===== src/rtl/uart_pkg.sv =====
// Shared constants and types for the memory-mapped UART receiver.
// Register indices, status bit positions and the receiver state encoding.
package uart_pkg;

    localparam logic [1:0] UART_REG_DATA   = 2'd0;
    localparam logic [1:0] UART_REG_STATUS = 2'd1;

    localparam int ST_VALID     = 0;
    localparam int ST_OVERRUN   = 1;
    localparam int ST_FRAME     = 2;
    localparam int ST_COUNT_LSB = 8;
    localparam int ST_COUNT_MSB = 15;

    typedef enum logic [2:0] {
        IDLE,
        START,
        DATA,
        STOP,
        IDLE_WAIT
    } rx_state_t;

endpackage


===== src/rtl/uart_rx_fifo.sv =====
// Small power-of-two receive FIFO with extra-MSB pointers.
// A push into a full FIFO is accepted only when a pop frees a slot in the same cycle.
module uart_rx_fifo #(
    parameter int DEPTH = 4,
    parameter int WIDTH = 8
) (
    input  logic                     clk_i,
    input  logic                     rstn_i,
    input  logic                     push,
    input  logic                     pop,
    input  logic [WIDTH-1:0]         wdata,
    output logic [WIDTH-1:0]         rdata,
    output logic                     full,
    output logic                     empty,
    output logic [$clog2(DEPTH):0]   count
);

    localparam int AW = $clog2(DEPTH);
    localparam logic [AW:0] PTR_ONE = (AW + 1)'(1);

    logic [WIDTH-1:0] mem [DEPTH];
    logic [AW:0]      wr_ptr;
    logic [AW:0]      rd_ptr;
    logic             do_push;
    logic             do_pop;

    assign empty   = (wr_ptr == rd_ptr);
    assign full    = (wr_ptr[AW] != rd_ptr[AW]) && (wr_ptr[AW-1:0] == rd_ptr[AW-1:0]);
    assign count   = wr_ptr - rd_ptr;
    assign do_pop  = pop && !empty;
    assign do_push = push && (!full || do_pop);
    assign rdata   = mem[rd_ptr[AW-1:0]];

    always_ff @(posedge clk_i) begin
        if (!rstn_i) begin
            wr_ptr <= '0;
            rd_ptr <= '0;
        end else begin
            if (do_push) wr_ptr <= wr_ptr + PTR_ONE;
            if (do_pop)  rd_ptr <= rd_ptr + PTR_ONE;
        end
    end

    // NOTE: storage is deliberately not reset; the pointers alone define which entries are valid.
    always_ff @(posedge clk_i) begin
        if (do_push) mem[wr_ptr[AW-1:0]] <= wdata;
    end

endmodule


===== src/rtl/uart_rx.sv =====
// 8N1 UART receiver with a receive FIFO and DATA/STATUS bus registers.
// Read data is registered and valid the cycle after the access.
module uart_rx #(
    parameter int FREQ       = 27000000,
    parameter int BAUD       = 115200,
    parameter int FIFO_DEPTH = 4
) (
    input  logic        clk_i,
    input  logic        rstn_i,
    input  logic        uart_rx_i,
    input  logic        enable_i,
    input  logic [3:0]  wstrb_i,
    input  logic [31:0] addr_i,
    input  logic [31:0] wvalue_i,
    output logic [31:0] rvalue_o
);

    import uart_pkg::*;

    localparam int CLKS_PER_BIT = FREQ / BAUD;
    localparam int HALF_BIT     = CLKS_PER_BIT / 2;
    localparam int TW           = $clog2(CLKS_PER_BIT);
    localparam int CW           = $clog2(FIFO_DEPTH) + 1;
    localparam logic [TW-1:0] BIT_END  = TW'(CLKS_PER_BIT - 1);
    localparam logic [TW-1:0] HALF_END = TW'(HALF_BIT - 1);

    logic          sync1;
    logic          rx_s;
    rx_state_t     state;
    rx_state_t     state_next;
    logic [TW-1:0] timer;
    logic [2:0]    bit_idx;
    logic [7:0]    shift;
    logic          sample_tick;
    logic          push_req;
    logic          frame_set;

    logic          fifo_pop;
    logic          fifo_full;
    logic          fifo_empty;
    logic [CW-1:0] fifo_count;
    logic [7:0]    fifo_rdata;
    logic          overrun;
    logic          frame_err;
    logic          overrun_set;

    logic [1:0]    reg_idx;
    logic          rd_en;
    logic          wr_status;
    logic [31:0]   status_word;
    logic [31:0]   rdata_next;
    logic          unused;

    // NOTE: every output of this block is given a default first so no latch is inferred.
    always_comb begin
        state_next  = state;
        sample_tick = 1'b0;
        push_req    = 1'b0;
        frame_set   = 1'b0;
        case (state)
            IDLE:      if (!rx_s) state_next = START;
            START:     if (timer == HALF_END) state_next = rx_s ? IDLE : DATA;
            DATA: begin
                if (timer == BIT_END) begin
                    sample_tick = 1'b1;
                    if (bit_idx == 3'd7) state_next = STOP;
                end
            end
            STOP: begin
                if (timer == BIT_END) begin
                    if (rx_s) begin
                        push_req   = 1'b1;
                        state_next = IDLE;
                    end else begin
                        frame_set  = 1'b1;
                        state_next = IDLE_WAIT;
                    end
                end
            end
            IDLE_WAIT: if (rx_s) state_next = IDLE;
            default:   state_next = IDLE;
        endcase
    end

    // NOTE: sequential state uses non-blocking assignments so every flop samples pre-edge values.
    always_ff @(posedge clk_i) begin
        if (!rstn_i) begin
            sync1   <= 1'b1;
            rx_s    <= 1'b1;
            state   <= IDLE;
            timer   <= '0;
            bit_idx <= '0;
            shift   <= '0;
        end else begin
            sync1 <= uart_rx_i;
            rx_s  <= sync1;
            state <= state_next;
            if (state_next != state || sample_tick) timer <= '0;
            else                                    timer <= timer + TW'(1);
            if (state_next != state) bit_idx <= '0;
            else if (sample_tick)    bit_idx <= bit_idx + 3'd1;
            if (sample_tick) shift <= {rx_s, shift[7:1]};
        end
    end

    uart_rx_fifo #(
        .DEPTH (FIFO_DEPTH),
        .WIDTH (8)
    ) u_fifo (
        .clk_i  (clk_i),
        .rstn_i (rstn_i),
        .push   (push_req),
        .pop    (fifo_pop),
        .wdata  (shift),
        .rdata  (fifo_rdata),
        .full   (fifo_full),
        .empty  (fifo_empty),
        .count  (fifo_count)
    );

    assign reg_idx     = addr_i[3:2];
    assign rd_en       = enable_i && (wstrb_i == 4'b0000);
    assign wr_status   = enable_i && wstrb_i[0] && (reg_idx == UART_REG_STATUS);
    assign fifo_pop    = rd_en && (reg_idx == UART_REG_DATA);
    assign overrun_set = push_req && fifo_full && !fifo_pop;

    always_comb begin
        status_word                            = '0;
        status_word[ST_VALID]                  = !fifo_empty;
        status_word[ST_OVERRUN]                = overrun;
        status_word[ST_FRAME]                  = frame_err;
        status_word[ST_COUNT_MSB:ST_COUNT_LSB] = 8'(fifo_count);
    end

    always_comb begin
        rdata_next = '0;
        case (reg_idx)
            UART_REG_DATA:   if (!fifo_empty) rdata_next = {24'b0, fifo_rdata};
            UART_REG_STATUS: rdata_next = status_word;
            default:         rdata_next = '0;
        endcase
    end

    // A receiver set in the same cycle as a write-1-to-clear keeps the flag at 1.
    always_ff @(posedge clk_i) begin
        if (!rstn_i) begin
            overrun   <= 1'b0;
            frame_err <= 1'b0;
            rvalue_o  <= '0;
        end else begin
            if (overrun_set)                             overrun <= 1'b1;
            else if (wr_status && wvalue_i[ST_OVERRUN])  overrun <= 1'b0;
            if (frame_set)                               frame_err <= 1'b1;
            else if (wr_status && wvalue_i[ST_FRAME])    frame_err <= 1'b0;
            if (rd_en) rvalue_o <= rdata_next;
        end
    end

    assign unused = ^{addr_i[31:4], addr_i[1:0], wvalue_i[31:3], wvalue_i[0]};

endmodule


===== config.mk =====
export PLATFORM = asap7
export DESIGN_NAME = uart_rx
export DESIGN_NICKNAME = d
export VERILOG_FILES = /design/src/rtl/uart_pkg.sv /design/src/rtl/uart_rx_fifo.sv /design/src/rtl/uart_rx.sv
export SDC_FILE = /design/constraint.sdc
export NUM_CORES = 1
export LEC_CHECK = 0
export BUFFER_PORTS_ARGS = -buffer_cell BUFx2_ASAP7_75t_R
export CORE_MARGIN = 1
export CORE_UTILIZATION = 30
export CORNER = BC
export DETAILED_ROUTE_END_ITERATION = 12
export SETUP_SLACK_MARGIN = 15.0
export SYNTH_ARGS = -nofsm -noshare
export SYNTH_HDL_FRONTEND = slang
export SYNTH_SLANG_ARGS = --single-unit

===== constraint.sdc =====
# times in ps, capacitances in fF
create_clock -name clk_i -period 244 [get_ports clk_i]
set_input_delay 12.2 -clock clk_i [delete_from_list [all_inputs] [get_ports clk_i]]
set_output_delay 12.2 -clock clk_i [all_outputs]
set_load 0.5 [all_outputs]

==> results.ini, run 1 <==
[synth]
yosys_most_used_dff=DFFHQNx1
ys_top_cells_by_area=DFFHQNx1 (40%), OA21x2 (9.1%), INVx1 (5.5%), NAND2x1 (4.8%), OA211x2 (4.8%)
yosysWarnings=1
synth_async_sr_flop_share=0
yosys_register_bits=77
syn_area_um2=56.0
synthCells=449
yosysTopAreaCellShare=0.401
synth_cell_type_count=36
synth_seq_area_share=0.401
postSynthAreaPerCell_um2=0.125
yosysTopAreaCell=DFFHQNx1

[layout]
antenna_cells=0
layout-area-overhead-vs-synth_pct=8.34
drive_gt1_frac=0.363
final_area_um2=60.6
nNetsFinal=550
fin_cells=582

[clock_tree]
cts-buffers-inserted=9
cts_tree=done
cts-root-buf=BUFx4
cts_setup_buffers=0
cts_buffer_depth=2
clk_latency_ps=48
path_clk_slew_ps=18
cts_sinks=77
htree_levels=3

[floorplan]
die_area_um2=245
row_count=50
fp.dieH_um=15.7
pin_count=104
die_x_um=15.7
core_um2=184
start_util=0.305

[worst_hold_path]
hold_depth=4
hold_path_class=primary input to flip-flop

[critical_path]
startpoint_type=flip-flop
setup.worst_path.end_class=flip-flop
cp.arrival_ps=261
rr_worst_depth=5
path_class=flip-flop to flip-flop
critical_path.max_fanout=13
required_ps=288

[drt]
wl_m2_um=417
wl_m3_um=493
wl_per_cell_um=1.73
drt_iter0_markers=100
drc=0
wl_um=1010
antenna_left=0
vias=3720
wl_m4_um=62
routed_via_density=6.39
dr.pass1.iters=4

[sta]
skew_ps=3.44
rsz0062_at_grt=false
tightest_slew_ps=86.7
fmax_mhz=4610
drv_slew=0
whs_ps=2.66
finalWorstSetupSlack_ps=27.2
setup_viol=0
period_share=0.889
fin_crit_ps=217
hold_violations=0
fin_tns_setup_ps=0
slew_headroom=0.729

[power_and_ir_drop]
power.leakage_uw=0.0402
powerDensity_nw_per_um2=13100
ir_drop_uv=2530

[placement]
place_area_um2=58.5
gp_congestion=0.524
dp_slack_ps=25.9
place_inst=558
dp_hpwl_um=731
io_buffer_count=22

[flow_run]
drv_cap=0

[global_route]
grt_pass1_wl_um=1630
grt_usage=0.0508
first_global_vias=3536
grt_start_max_net_pins=34
gr-total-overflow=0

[outcome]
run_status=complete, no violations

## synthesized netlist by cell type, types with 9 or more instances
master	instances
OR4x1	26
AO21x1	9
XNOR2x2	9
AND2x2	21
NAND2x1	31
BUFx2	31
INVx1	71
OA21x2	50
AND3x1	20
OR3x1	20
DFFHQNx1	77
OA211x2	23
## repair_timing
item	CTS	global route
endpoints found under the setup margin	0	1
gates resized for setup	0	0
hold endpoints to repair	4	0
hold buffers	7	0
## layer usage
layer  share of wire  GRT usage  vias to the layer above
M3              0.49      0.101                      131
M2              0.41      0.109                     2019
M4             0.061     0.0132                       32
M6                 0          0                        0
M7                 0          0                        -
M5             0.035     0.0243                        0
M1                 -          -                     1538
## through the flow
| step | total power, µW | utilization |
|---|---|---|
| floorplan | 528 | - |
| detailed placement | 527 | 0.319 |
| global placement | 527 | 0.319 |
| finish | 797 | 0.330 |
| CTS | 803 | 0.329 |
| global route | 819 | 0.330 |
## state kept, by name, summed over array words and instances, names as in the netlist, named ones only
signal         cells
u_fifo.mem        32
rvalue_o          11
shift              8
timer              8
bit_idx            3
state              3
u_fifo.rd_ptr      3
u_fifo.wr_ptr      3
frame_err          1
overrun            1
rx_s               1
sync1              1
## report_power, final
| group | switching (µW) | total, µW | internal, µW |
|---|---|---|---|
| logic | 15.6 | 29.9 | 14.3 |
| registers | 4.51 | 482 | 478 |
| clock network | 159 | 285 | 126 |
## worst max-delay path: stages (launching register included)
cell      delay, ps
DFFHQNx1         46
INVx1            14
OR5x1            47
OR4x1            57
OR4x1            34
OA21x2           14
## cell type report
class,instances,area (µm²)
clock buffer,15,1.40
tie,21,0.919
timing repair buffer,37,2.87
fill,877,123
tap,100,2.92
sequential,77,22.5
clock inverter,1,0.0729
inverter,72,3.16
multi-input combinational,259,26.8
## kinds of logic after synthesis
family,after synthesis,share of synthesized area
simple gates,148,0.250
fa+ha+maj,1,0.00365
buf+inv,113,0.120
xor+xnor,13,0.0373
compound gates,96,0.187
flops,77,0.401
other cells,1,0.000782
## final timing paths
| check | start | to | slack [ps] |
|---|---|---|---|
| min | addr_i[3] | rvalue_o[0]$_SDFFE_PN0P_ | 3 |
| min reg2reg | sync1$_SDFF_PN1_ | rx_s$_SDFF_PN1_ | 31 |
| max reg2reg | timer[2]$_SDFF_PP0_ | u_fifo.mem[1][0]$_DFFE_PP_ | 27 |
| max | timer[2]$_SDFF_PP0_ | u_fifo.mem[1][0]$_DFFE_PP_ | 27 |
## cells in the final DEF, fill, tap and decap left out, drive strengths merged, types with 3 or more instances in the layout
| cell | netlist | routed |
|---|---|---|
| DFFHQN | 77 | 77 |
| INV | 72 | 73 |
| BUF | 41 | 52 |
| OA21 | 50 | 50 |
| NAND2 | 31 | 31 |
| OR4 | 29 | 30 |
| OA211 | 23 | 23 |
| AND2 | 21 | 21 |
| TIELO | 1 | 21 |
| AND3 | 21 | 21 |
| OR3 | 20 | 20 |
| XNOR2 | 9 | 9 |
| AO21 | 9 | 9 |
| AND4 | 7 | 7 |
| OR5 | 5 | 5 |
| NOR2 | 5 | 5 |
| OR2 | 5 | 5 |
| XOR2 | 4 | 4 |
| OAI21 | 4 | 4 |
| OAI22 | 4 | 4 |
| AND5 | 3 | 3 |
Power figures use the tool's default switching activity.
==> inputs of run 2 (changes only) <==
--- a/config.mk
+++ b/config.mk
@@ -10,7 +10,9 @@
 export CORE_UTILIZATION = 30
 export CORNER = BC
 export DETAILED_ROUTE_END_ITERATION = 12
+export MAX_ROUTING_LAYER = M5
 export SETUP_SLACK_MARGIN = 15.0
+export SKIP_LAST_GASP = 1
 export SYNTH_ARGS = -nofsm -noshare
 export SYNTH_HDL_FRONTEND = slang
 export SYNTH_SLANG_ARGS = --single-unit
==> run 2 against run 1 <==
- hold slack gained 0.38 ps
- clock skew shrank 0.44 ps
- design area grew 0.48%
- via count shrank 1.7%
- first-iteration DRC count shrank 21%
- count of clock-buffer cells in the layout shrank 1
- global-route usage grew 1.4 points
- die area is the same
- critical path type unchanged
- critical endpoint is now u_fifo.wr_ptr[1]$_SDFFE_PN0P_
- largest power group unchanged
- highest routed layer unchanged
==> results.ini, run 2 (synthesized netlist as in run 1, its figures left out) <==
[outcome]
run_status=complete, no violations  ; unchanged

[critical_path]
setup.worst_path.end_class=flip-flop  ; unchanged
required_ps=278  ; was 288 ps
path_class=flip-flop to flip-flop  ; unchanged
cp.arrival_ps=255  ; was 261 ps
critical_path.max_fanout=26  ; was 13
startpoint_type=flip-flop  ; unchanged
reg2reg_to=u_fifo.wr_ptr[1]$_SDFFE_PN0P_  ; was u_fifo.mem[1][0]$_DFFE_PP_
crit_start=timer[2]$_SDFF_PP0_  ; unchanged
rr_startpoint=timer[2]$_SDFF_PP0_  ; unchanged
endpoint=u_fifo.wr_ptr[1]$_SDFFE_PN0P_  ; was u_fifo.mem[1][0]$_DFFE_PP_
r2r_setup_slack_ps=23  ; was 27 ps
rr_worst_depth=5  ; unchanged

[power_and_ir_drop]
ir_drop_uv=2830  ; was 2530 µV
powerDensity_nw_per_um2=13700  ; was 13,100 nW/µm²
power.leakage_uw=0.0407  ; was 0.0402 µW
p_total_uw=837  ; was 797 µW

[placement]
io_buffer_count=22  ; unchanged
dp_hpwl_um=704  ; was 731 µm
gp_congestion=0.563  ; was 0.524
place_area_um2=58.7  ; was 58.5 µm²

[global_route]
grt_start_max_net_pins=33  ; was 34
grt.busiest_layer=M2  ; unchanged
grt_pass1_wl_um=1610  ; was 1630 µm
grt_use_m3=0.0976  ; was 0.101
use_m4=0.0119  ; was 0.0132
first_global_vias=3524  ; was 3,536
grt_usage=0.0651  ; was 0.0508
use_m2=0.112  ; was 0.109
gr-total-overflow=0  ; unchanged

[sta]
fin_crit_ps=221  ; was 217 ps
setup_viol=0  ; unchanged
rsz0062_at_grt=true  ; was false
whs_ps=3.04  ; was 2.66 ps
drv_slew=0  ; unchanged
fin_tns_setup_ps=0  ; unchanged
tightest_slew_ps=84.9  ; was 86.7 ps
hold_violations=0  ; unchanged
slew_headroom=0.735  ; was 0.729
fmax_mhz=4520  ; was 4610 MHz
skew_ps=3.00  ; was 3.44 ps
period_share=0.906  ; was 0.889

[drt]
vias=3657  ; was 3,720
drt_iter0_markers=79  ; was 100
dr.pass1.iters=4  ; unchanged
wl_um=968  ; was 1010 µm
routed_via_density=6.29  ; was 6.39
wl_per_cell_um=1.67  ; was 1.73 µm
drc=0  ; unchanged
antenna_left=0  ; unchanged

[layout]
final_cell_mix=DFFHQNx1 (77), INVx1 (71), OA21x2 (50)  ; unchanged
fill_cells=843  ; was 877
layout_commonest_cell=DFFHQNx1  ; unchanged
layout-area-overhead-vs-synth_pct=8.86  ; was 8.34%
drive_gt1_frac=0.364  ; was 0.363
antenna_cells=0  ; unchanged
nNetsFinal=551  ; was 550
final_area_um2=60.9  ; was 60.6 µm²
largest_reg_flops=32  ; unchanged

[clock_tree]
cts_sinks=77  ; unchanged
clk_latency_ps=47  ; was 48 ps
cts-buffers-inserted=9  ; unchanged
path_clk_slew_ps=17  ; was 18 ps
htree_levels=3  ; unchanged
cts_buffer_depth=2  ; unchanged
cts-root-buf=BUFx4  ; unchanged
cts_tree=done  ; unchanged

[flow_run]
drv_cap=0  ; unchanged

[floorplan]
start_util=0.305  ; unchanged
die_x_um=15.7  ; unchanged
pin_count=104  ; unchanged
core_um2=184  ; unchanged
die_area_um2=245  ; unchanged
fp.dieH_um=15.7  ; unchanged
row_count=50  ; unchanged

[worst_hold_path]
hold_path_class=primary input to flip-flop  ; unchanged

## run 2: cell types whose count changed in the layout (fill, tap and decap cells not counted)
| cell | previous run | this run |
|---|---|---|
| BUFx12 | 0 | 2 |
| BUFx2 | 34 | 30 |
| BUFx3 | 7 | 9 |
| BUFx4f | 1 | 2 |
| INVx3 | 1 | 0 |
| OR4x1 | 27 | 26 |
## run 2: how the worst min path moves through the flow
stage | from | depth (start not counted) | slack, ps | endpoint
6_report | addr_i[3] | 4 | 3 | rvalue_o[0]$_SDFFE_PN0P_
5_1_grt | addr_i[3] | 4 | 1 | rvalue_o[0]$_SDFFE_PN0P_
4_1_cts | addr_i[3] | 4 | 2 | rvalue_o[0]$_SDFFE_PN0P_
3_5_place_dp | uart_rx_i | 2 | 28 | sync1$_SDFF_PN1_
3_3_place_gp | uart_rx_i | 2 | 29 | sync1$_SDFF_PN1_
2_1_floorplan | uart_rx_i | 1 | 17 | sync1$_SDFF_PN1_
## run 2: timing repair
item / in CTS / in global routing
setup endpoints to repair: 0 / 1
hold buffers: 7 / 0
hold endpoints to repair: 4 / 0
setup buffers: 0 / 0
resized for setup: 0 / 0
## run 2: through the flow
step | cells | utilization | setup slack, ps
after CTS | 581 | 0.332 | 23.8
after global placement | 560 | 0.320 | 26.8
after detailed placement | 560 | 0.320 | 26.0
after global routing | 581 | 0.332 | 14.8
after floorplan | 469 | - | 39.7
final | 581 | 0.332 | 23.0
## run 2: routing by layer
metal | routed length [µm] | vias up
M1 | - | 1535
M2 | 404 | 1932
M3 | 457 | 161
M4 | 72 | 29
M5 | 35 | 0
M6 | 0 | 0
M7 | 0 | -
## run 2: layout make-up
cell class              count  area, µm²  area share
inverters                  72       3.16      0.0519
tie cells                  21      0.919      0.0151
clock buffers              14       1.69      0.0278
repair buffers             39       3.05      0.0500
multi-input cells         258       26.7       0.439
well taps                 100       2.92      0.0479
flip-flops and latches     77       22.5       0.369
## run 2: report_power, final
| group | total (µW) | switching, µW | internal, µW |
|---|---|---|---|
| logic | 32.3 | 17.1 | 15.2 |
| registers | 481 | 3.04 | 478 |
| clock network | 324 | 156 | 168 |
## run 2: critical path: stages, from the launching register on
cell	delay, ps
DFFHQNx1	45
INVx1	15
OR5x1	43
OR4x2	61
OR3x1	31
AOI211x1	11
==> inputs of run 3 (changes only) <==
--- a/config.mk
+++ b/config.mk
@@ -6,11 +6,14 @@
 export NUM_CORES = 1
 export LEC_CHECK = 0
 export BUFFER_PORTS_ARGS = -buffer_cell BUFx2_ASAP7_75t_R
+export CELL_PAD_IN_SITES_DETAIL_PLACEMENT = 1
+export CELL_PAD_IN_SITES_GLOBAL_PLACEMENT = 1
 export CORE_MARGIN = 1
 export CORE_UTILIZATION = 30
 export CORNER = BC
 export DETAILED_ROUTE_END_ITERATION = 12
 export MAX_ROUTING_LAYER = M5
+export PLACE_DENSITY_LB_ADDON = 0.1
 export SETUP_SLACK_MARGIN = 15.0
 export SKIP_LAST_GASP = 1
 export SYNTH_ARGS = -nofsm -noshare
==> run 3 against run 2 <==
- hold slack better by 1.4 ps
- design area is 2.4% higher
- sequential share of layout area is 0.86 points lower
- combinational power is 5% lower
- clock skew is 0.28 ps lower
- critical path depth is 2 higher
- sequential power hardly changed
- critical path type unchanged
- largest cell class unchanged
==> results.ini, run 3 (synthesized netlist as in run 1, its figures left out) <==
[drt]
dr.pass1.iters=3  ; was 4
antenna_left=0  ; unchanged
wl_m4_um=50  ; was 72 µm
wl_m3_um=506  ; was 457 µm
drt_iter0_markers=88  ; was 79
wl_um=1110  ; was 968 µm
wl_per_cell_um=1.89  ; was 1.67 µm
drc=0  ; unchanged
wl_m2_um=525  ; was 404 µm
vias=3729  ; was 3,657
routed_via_density=6.35  ; was 6.29
highest_layer=M5  ; unchanged

[floorplan]
fp.dieH_um=15.7  ; unchanged
pin_count=104  ; unchanged
row_count=50  ; unchanged
die_x_um=15.7  ; unchanged
die_area_um2=245  ; unchanged
core_um2=184  ; unchanged
start_util=0.305  ; unchanged

[sta]
fin_crit_ps=219  ; was 221 ps
setup_viol=0  ; unchanged
tightest_slew_ps=88.6  ; was 84.9 ps
drv_slew=0  ; unchanged
hold_violations=0  ; unchanged
slew_headroom=0.723  ; was 0.735
fmax_mhz=4560  ; was 4520 MHz
period_share=0.899  ; was 0.906
skew_ps=2.72  ; was 3.00 ps
fin_tns_setup_ps=0  ; unchanged
rsz0062_at_grt=false  ; was true

[critical_path]
path_delay_family=simple AND/OR/NAND/NOR gates  ; unchanged
required_ps=279  ; was 278 ps
path_cells=INVx1 > OR5x1 > BUFx3 > OR4x2 > BUFx6f > OR3x1 > AOI211x1  ; was INVx1 > OR5x1 > OR4x2 > OR3x1 > AOI211x1
critical_path.max_fanout=26  ; unchanged
cp.arrival_ps=254  ; was 255 ps
endpoint=u_fifo.wr_ptr[1]$_SDFFE_PN0P_  ; unchanged
setup.worst_path.end_class=flip-flop  ; unchanged
rr_worst_depth=7  ; was 5
max_stage_delay_ps=46  ; was 61 ps
rr_startpoint=timer[2]$_SDFF_PP0_  ; unchanged
cp_num_cells=7  ; was 5
r2r_setup_slack_ps=25  ; was 23 ps
crit_start=timer[2]$_SDFF_PP0_  ; unchanged
cp_slowest_cell=DFFHQNx1  ; was OR4x2
reg2reg_to=u_fifo.wr_ptr[1]$_SDFFE_PN0P_  ; unchanged
startpoint_type=flip-flop  ; unchanged
path_class=flip-flop to flip-flop  ; unchanged
critPathBufInv=3  ; was 1

[layout]
layout-area-overhead-vs-synth_pct=11.5  ; was 8.86%
final_area_um2=62.4  ; was 60.9 µm²
final_cell_mix=DFFHQNx1 (77), INVx1 (71), OA21x2 (50)  ; unchanged
layout_commonest_cell=DFFHQNx1  ; unchanged
drive_gt1_frac=0.372  ; was 0.364
nNetsFinal=555  ; was 551
largest_reg_flops=32  ; unchanged
antenna_cells=0  ; unchanged

[clock_tree]
cts_sinks=77  ; unchanged
clk_latency_ps=48  ; was 47 ps
cts_tree=done  ; unchanged
cts_setup_buffers=0  ; unchanged
path_clk_slew_ps=19  ; was 17 ps
cts_buffer_depth=2  ; unchanged
cts-root-buf=BUFx4  ; unchanged
htree_levels=3  ; unchanged
cts-buffers-inserted=9  ; unchanged

[global_route]
grt_start_max_net_pins=33  ; unchanged
first_global_vias=3640  ; was 3,524
grt_usage=0.0742  ; was 0.0651
gr-total-overflow=0  ; unchanged
grt_pass1_wl_um=1760  ; was 1610 µm

[flow_run]
drv_cap=0  ; unchanged

[worst_hold_path]
hold_path_class=primary input to flip-flop  ; unchanged

[placement]
gp_congestion=0.558  ; was 0.563
place_area_um2=59.0  ; was 58.7 µm²
io_buffer_count=22  ; unchanged
dp_hpwl_um=796  ; was 704 µm

[power_and_ir_drop]
powerDensity_nw_per_um2=15800  ; was 13,700 nW/µm²
ir_drop_uv=5280  ; was 2830 µV
power.leakage_uw=0.0426  ; was 0.0407 µW

[outcome]
run_status=complete, no violations  ; unchanged

[run 3: cell types whose count changed in the layout (fill, tap and decap cells not counted)]
cell	before	now
BUFx2	30	31
BUFx12	2	3
BUFx24	0	2
BUFx4f	2	1
INVx5	0	1
BUFx6f	1	3
[run 3: worst min path at each step]
| stage | from | slack [ps] | endpoint | cells past startpoint |
|---|---|---|---|---|
| final | wvalue_i[1] | 4 | overrun$_SDFFE_PN0P_ | 5 |
| after global routing | wvalue_i[1] | 2 | overrun$_SDFFE_PN0P_ | 5 |
| after CTS | wvalue_i[1] | 2 | overrun$_SDFFE_PN0P_ | 5 |
| after floorplan | uart_rx_i | 17 | sync1$_SDFF_PN1_ | 1 |
| after global placement | uart_rx_i | 28 | sync1$_SDFF_PN1_ | 2 |
| after detailed placement | uart_rx_i | 29 | sync1$_SDFF_PN1_ | 2 |
[run 3: cell type report]
cell class / instances / area [µm²]
clock buffer: 15 / 2.61
tie: 21 / 0.919
inverter: 72 / 3.16
timing repair buffer: 43 / 3.48
sequential: 77 / 22.5
fill: 1077 / 121
clock inverter: 1 / 0.102
tap: 100 / 2.92
multi-input combinational: 258 / 26.7
[run 3: repair_timing]
action	CTS	global route
hold buffers	9	0
resized for setup	0	0
endpoints found under the hold margin	6	0
[run 3: stage by stage]
stage               hold slack [ps]  cells  utilization  worst slack [ps]  power (µW)
floorplan                      16.8    469            -              39.7         528
global placement               28.4    562        0.321              30.6         527
detailed placement             28.6    562        0.321              29.3         527
CTS                            2.46    587        0.340              27.3         993
global route                   1.89    587        0.340              19.4        1010
finish                         4.43    587        0.340              24.7         986
[run 3: tightest hold or removal path: cells and delay by family]
kind	cells	cell delay, ps
AOI/OAI and AO/OA	2	25
buffers and inverters	2	22
and+or+nand+nor	1	6
[run 3: metal layers]
layer,global-route usage,vias up
M7,-,-
M6,-,0
M5,0.0198,0
M4,0.0180,34
M3,0.109,86
M2,0.132,2064
M1,-,1545
[run 3: where the power goes]
part | total [µW] | leakage [µW] | switching, µW | internal [µW]
Clock | 474 | 0.00245 | 182 | 292
Sequential | 481 | 0.0126 | 4.31 | 477
Combinational | 30.8 | 0.0276 | 16.0 | 14.8
